--- src/rtl/booth_pkg.sv ---
// Shared definitions for the radix-2 Booth multiplier controller:
// state encoding, iteration count, Booth pair codes and the output decode.
package booth_pkg;

  typedef enum logic [2:0] {
    S_IDLE  = 3'd0,
    S_LOAD  = 3'd1,
    S_CHECK = 3'd2,
    S_ADD   = 3'd3,
    S_SUB   = 3'd4,
    S_SHIFT = 3'd5,
    S_DONE  = 3'd6
  } state_e;

  localparam int BOOTH_ITER = 16;

  // {q0, q_minus1} codes that require an ALU operation; 00/11 shift only.
  localparam logic [1:0] PAIR_ADD = 2'b01;
  localparam logic [1:0] PAIR_SUB = 2'b10;

  typedef struct packed {
    logic ldm;
    logic ldq;
    logic clra;
    logic clr_q1;
    logic ldcnt;
    logic lda;
    logic addsub;
    logic shift;
    logic decr;
    logic ready;
    logic busy;
    logic done;
  } ctl_t;

  // Pure function of the state: every strobe is a Moore output.
  function automatic ctl_t ctl_decode(input state_e s);
    ctl_t c;
    c = '0;
    unique case (s)
      S_IDLE: c.ready = 1'b1;
      S_LOAD: begin
        c.ldm    = 1'b1;
        c.ldq    = 1'b1;
        c.clra   = 1'b1;
        c.clr_q1 = 1'b1;
        c.ldcnt  = 1'b1;
        c.busy   = 1'b1;
      end
      S_CHECK: c.busy = 1'b1;
      S_ADD: begin
        c.lda    = 1'b1;
        c.addsub = 1'b1;
        c.busy   = 1'b1;
      end
      S_SUB: begin
        c.lda  = 1'b1;
        c.busy = 1'b1;
      end
      S_SHIFT: begin
        c.shift = 1'b1;
        c.decr  = 1'b1;
        c.busy  = 1'b1;
      end
      S_DONE: begin
        c.done = 1'b1;
        c.busy = 1'b1;
      end
      default: c.ready = 1'b1;
    endcase
    return c;
  endfunction

endpackage

--- src/rtl/booth_controller.sv ---
// Moore sequencer for the 16-bit radix-2 Booth multiplier datapath.
// Outputs are registered copies of the decode of the next state, so they
// depend only on the state register and have no path from any input.
// The internal shift counter cross-checks the datapath's eqz flag.
//
// state | meaning
// ------+------------------------------------------------------------
// IDLE  | ready for start
// LOAD  | load M, Q, count; clear A and history bit; clear cnt/err
// CHECK | exit test (eqz / cnt==ITER) and Booth pair decode
// ADD   | A <= A + M
// SUB   | A <= A - M
// SHIFT | arithmetic shift {A,Q,q_minus1}, decrement count, cnt+1
// DONE  | one-cycle done pulse, product valid
module booth_controller
  import booth_pkg::*;
#(
  parameter int ITER = BOOTH_ITER,
  parameter int CW   = 5            // 2**CW must exceed ITER
) (
  input  logic clk,
  input  logic rst_n,
  input  logic start,
  input  logic abort,
  input  logic eqz,
  input  logic q0,
  input  logic q_minus1,
  output logic ldM,
  output logic ldQ,
  output logic clrA,
  output logic clr_q1,
  output logic ldcnt,
  output logic clrQ,
  output logic ldA,
  output logic addsub,
  output logic shift,
  output logic decr,
  output logic ready,
  output logic busy,
  output logic done,
  output logic err
);

  localparam logic [CW-1:0] ITER_C = CW'(ITER);

  state_e        state_q, state_d;
  logic [CW-1:0] cnt_q, cnt_d;
  logic          err_q, err_d;
  ctl_t          ctl_q, ctl_d;
  logic          cnt_hit;

  assign cnt_hit = (cnt_q == ITER_C);

  // Next-state, shift counter and sticky error; abort freezes cnt and err.
  always_comb begin
    state_d = state_q;
    cnt_d   = cnt_q;
    err_d   = err_q;
    if (abort && (state_q != S_IDLE)) begin
      state_d = S_IDLE;
    end else begin
      unique case (state_q)
        S_IDLE: begin
          if (start) state_d = S_LOAD;
        end
        S_LOAD: begin
          cnt_d   = '0;
          err_d   = 1'b0;
          state_d = S_CHECK;
        end
        S_CHECK: begin
          if (eqz != cnt_hit) err_d = 1'b1;
          if (eqz || cnt_hit) begin
            state_d = S_DONE;
          end else begin
            unique case ({q0, q_minus1})
              PAIR_ADD: state_d = S_ADD;
              PAIR_SUB: state_d = S_SUB;
              default:  state_d = S_SHIFT;
            endcase
          end
        end
        S_ADD:   state_d = S_SHIFT;
        S_SUB:   state_d = S_SHIFT;
        S_SHIFT: begin
          cnt_d   = cnt_q + 1'b1;
          state_d = S_CHECK;
        end
        S_DONE:  state_d = S_IDLE;
        default: state_d = S_IDLE;
      endcase
    end
    ctl_d = ctl_decode(state_d);
  end

  // State, counter, error and registered output strobes.
  always_ff @(posedge clk or negedge rst_n) begin
    if (!rst_n) begin
      state_q <= S_IDLE;
      cnt_q   <= '0;
      err_q   <= 1'b0;
      ctl_q   <= ctl_decode(S_IDLE);
    end else begin
      state_q <= state_d;
      cnt_q   <= cnt_d;
      err_q   <= err_d;
      ctl_q   <= ctl_d;
    end
  end

  assign ldM    = ctl_q.ldm;
  assign ldQ    = ctl_q.ldq;
  assign clrA   = ctl_q.clra;
  assign clr_q1 = ctl_q.clr_q1;
  assign ldcnt  = ctl_q.ldcnt;
  assign clrQ   = 1'b0;
  assign ldA    = ctl_q.lda;
  assign addsub = ctl_q.addsub;
  assign shift  = ctl_q.shift;
  assign decr   = ctl_q.decr;
  assign ready  = ctl_q.ready;
  assign busy   = ctl_q.busy;
  assign done   = ctl_q.done;
  assign err    = err_q;

endmodule

--- config.mk ---
export PLATFORM = ihp-sg13g2
export DESIGN_NAME = booth_controller
export DESIGN_NICKNAME = d
export VERILOG_FILES = /design/src/rtl/booth_pkg.sv /design/src/rtl/booth_controller.sv
export SDC_FILE = /design/constraint.sdc
export NUM_CORES = 1
export LEC_CHECK = 0
export BUFFER_PORTS_ARGS = -buffer_cell sg13g2_buf_1
export CAP_MARGIN = 25
export CORE_AREA = 24 24 87 90
export DETAILED_ROUTE_END_ITERATION = 10
export DIE_AREA = 0 0 111 114
export GPL_ROUTABILITY_DRIVEN = 0
export SYNTH_ARGS = -nofsm -noshare
export SYNTH_HDL_FRONTEND = slang
export SYNTH_SLANG_ARGS = --single-unit
--- constraint.sdc ---
create_clock -name clk -period 1.5 [get_ports clk]
set_input_delay 0.225 -clock clk [delete_from_list [all_inputs] [get_ports clk]]
set_output_delay 0.225 -clock clk [all_outputs]
set_load 0.1 [all_outputs]
==> impl_results.md <==
- Critical-path maximum fanout: 8
- Synth top area share: 52.9%
- Reg-to-reg setup timing slack: 0.43 ns
- CP peak stage delay: 0.27 ns
- Core Area: 3800 sq um
- #FFs+latches synth: 16
- GRT overflow: 0
- Via Count: 659
- Sequential-to-total area share from yosys stat: 52.9%
- Max Used Layer: Metal4
- Syn_area_per_cell: 15.8 sq um
- IO Pins: 21
- Max-fanout violation count: 0
- Post-cts hold buffer count: 0
- Register area: 784 sq um
- IO buf count: 19
- CTS tree: built
- Slew Viols, Final: 0
- Status: complete, no violations
- Routed wire length on Metal3: 1200 um
- Sinks on Clock Net: 16
- Post-CTS Resized: 0
- Setup TNS: 0 ns
- Top FF cell, synth: dfrbpq_1
- Worst path required time: 1.55 ns
- HP Start: start
- Layout cell share with drive strength beyond 1: 6.14%
- Synth Warn #: 1
- Multi-input combinational cell area: 573 sq um
- Crit Path Category: flop to flop
- Syn Std Cell Area: 1480 sq um
- Area delta synth->final: 9.91%
- Syn nets: 101
- RR Endpoint: busy
- Peak supply drop: 2.91 mV
- H-tree Lvls: 2
- Wire per inst: 21.3 um
- Worst setup endpoint: busy
- Fill cell count: 245
- Setup-failing EPs final: 0
- Clk_skew: 0.00449 ns
- Synth Instances: 94
- # nets final: 123
- Worst hold path class: input pin to flop
- Antenna cells: 0
- Worst R2R Start: cnt_q[0]
- Die area: 12,700 sq um
- Crit-path slowest cell: dfrbpq_1
- Clock transition at path regs: 0.05 ns
- Critical path arrival: 1.11 ns
- Post-synth top cells: dfrbpq_1 (16), inv_1 (11), nor2_1 (8), o21ai_1 (8)
- Internal power: 0.971 mW
- Max Cap Viol: 0
- # Taps: 0
- Gr usage total: 3.05%
- Most instantiated library cell after synthesis: dfrbpq_1
- Initial antenna violation count: 0
- Logic pwr share: 43.3%
- Post-CTS repair timing setup buffer count: 0
- DR DRC count: 0
- Skew-Pair Late Insertion Delay: 0.18 ns
- Tmin final: 1.07 ns
- Total power: 1.71 mW
- WP buf/inv: 0
- Metal2 wire length: 1170 um
- Fin. Hold Viols: 0
- Antenna-violating nets left: 0
- CP Depth: 5
- Clock power frac: 8.6%
- Delay-heaviest family, CP: simple AND/OR/NAND/NOR gates
- Clock root buffer master: buf_2
- Largest cells by area after synthesis: dfrbpq_1 (53%), o21ai_1 (4.9%), inv_1 (4.0%), nor2_1 (3.9%), nand2b_1 (3.7%)
- Worst path cell trace: nor3_2, and2_2, or4_1, a22oi_1, nand3b_1
- RSZ-0062 raised after global routing: no
- Row Count: 16
- Unique masters post-synth: 26
- Initial Util: 39.0%
- Synth area leader: dfrbpq_1
- Slew HR: 82.9%
- Leak: 140 nW
- Metal4 WL: 49 um
- Largest net degree at the start of global routing: 9
- Drt first-iter violations: 61
- Num CTS Buffers: 5
- Longest Clk Path Bufs: 2
- DRT Pass-1 Iters: 4
- Die Wd: 111 um
- Psw: 0.742 mW
- Worst Max-Slew Pin Slew: 0.428 ns
- Part of the cycle the worst path needs: 71.1%
- Sequential Power Share: 48.1%
- Routed WL: 2420 um
- CP Launch Point: cnt_q[0]
- Startpoint class of the critical path: flop
- Via density: 5.78
- Global-route wire length before repair: 4050 um
- CP endpoint kind: flop
- Reg2Reg Depth: 5
- Pwr Density: 1050 nW/um^2
- Switching part of the total: 43.3%
- Peak Freq: 0.938 GHz
- Vias in the first global route: 674
- Die Y-Extent: 114 um
[worst min-delay path by stage]
stage | end | slack (ns) | depth (start not counted)
4_1_cts | clr_q1 | 0.22 | 2
3_3_place_gp | err | 0.29 | 2
5_1_grt | clr_q1 | 0.22 | 2
6_report | clr_q1 | 0.23 | 2
2_1_floorplan | state_q[0] | 0.30 | 1
3_5_place_dp | err | 0.30 | 2
[cells by family after synthesis]
kind of cell    Yosys count  synth area share [%]
other cells               1                 0.490
flops                    16                  52.9
compound gates           19                  13.1
buf+inv                  18                  7.96
simple gates             39                  24.6
xor+xnor                  1                 0.979
[state kept, by name, indices dropped and copies added, names as in the netlist]
register / count
done: 1
ldA: 1
ready: 1
busy: 1
state_q: 3
err: 1
clr_q1: 1
cnt_q: 5
addsub: 1
decr: 1
[layout make-up]
type                            count  area share, %
Sequential cell                    16           48.1
Timing Repair Buffer               22           9.80
Clock buffer                        5           2.78
Multi-Input combinational cell     59           35.2
Inverter                           11           3.67
Tie cell                            1          0.445
[through the flow]
step	instances	hold WS (ns)	util, %	instance area [sq um]	setup WS [ns]
5_1_grt	114	0.216	42.8	1630	0.317
6_report	114	0.231	42.8	1630	0.433
3_3_place_gp	109	0.293	41.7	1580	0.360
3_5_place_dp	109	0.297	41.7	1580	0.373
4_1_cts	114	0.224	42.8	1630	0.421
2_1_floorplan	94	0.300	-	1480	0.392
[power by group through the flow]
| stage | Combinational (mW) | Clock [mW] | Sequential [mW] |
|---|---|---|---|
| after floorplan | 0.439 | 0 | 1.03 |
| after global placement | 0.742 | 0 | 0.830 |
| after detailed placement | 0.745 | 0 | 0.833 |
| after CTS | 0.747 | 0.156 | 0.823 |
| after global routing | 0.797 | 0.177 | 0.837 |
| final | 0.742 | 0.147 | 0.824 |
[placed cells by master (no fill, tap or decap)]
master and count:
xor2_1 1, buf_1 22, inv_1 11, o21ai_1 8, or4_1 1, nor4_1 2
nand3b_1 3, a22oi_1 3, nor3_1 3, nor2b_1 2, nand3_1 1, or2_1 3
or3_1 1, nand2b_1 6, and2_1 1, nor3_2 1, buf_2 5, nand4_1 1
dfrbpq_1 16, and2_2 1, nand2_1 5, a21oi_1 4, nor2_1 8, a21o_1 3
tielo 1, a221oi_1 1
[per-layer routing]
metal,vias to the layer above,global-route usage (%)
Metal3,12,5.12
Metal4,0,0
Metal2,288,7.37
Metal1,359,-
Metal5,-,0
[worst register-to-register path: cells and delay by family, from the launching register on]
family / cells / stage delay (ns)
compound gates: 1 / 0.20
simple gates: 4 / 0.47
flops: 1 / 0.27
Note: power is estimated with default switching activity, not from simulation.
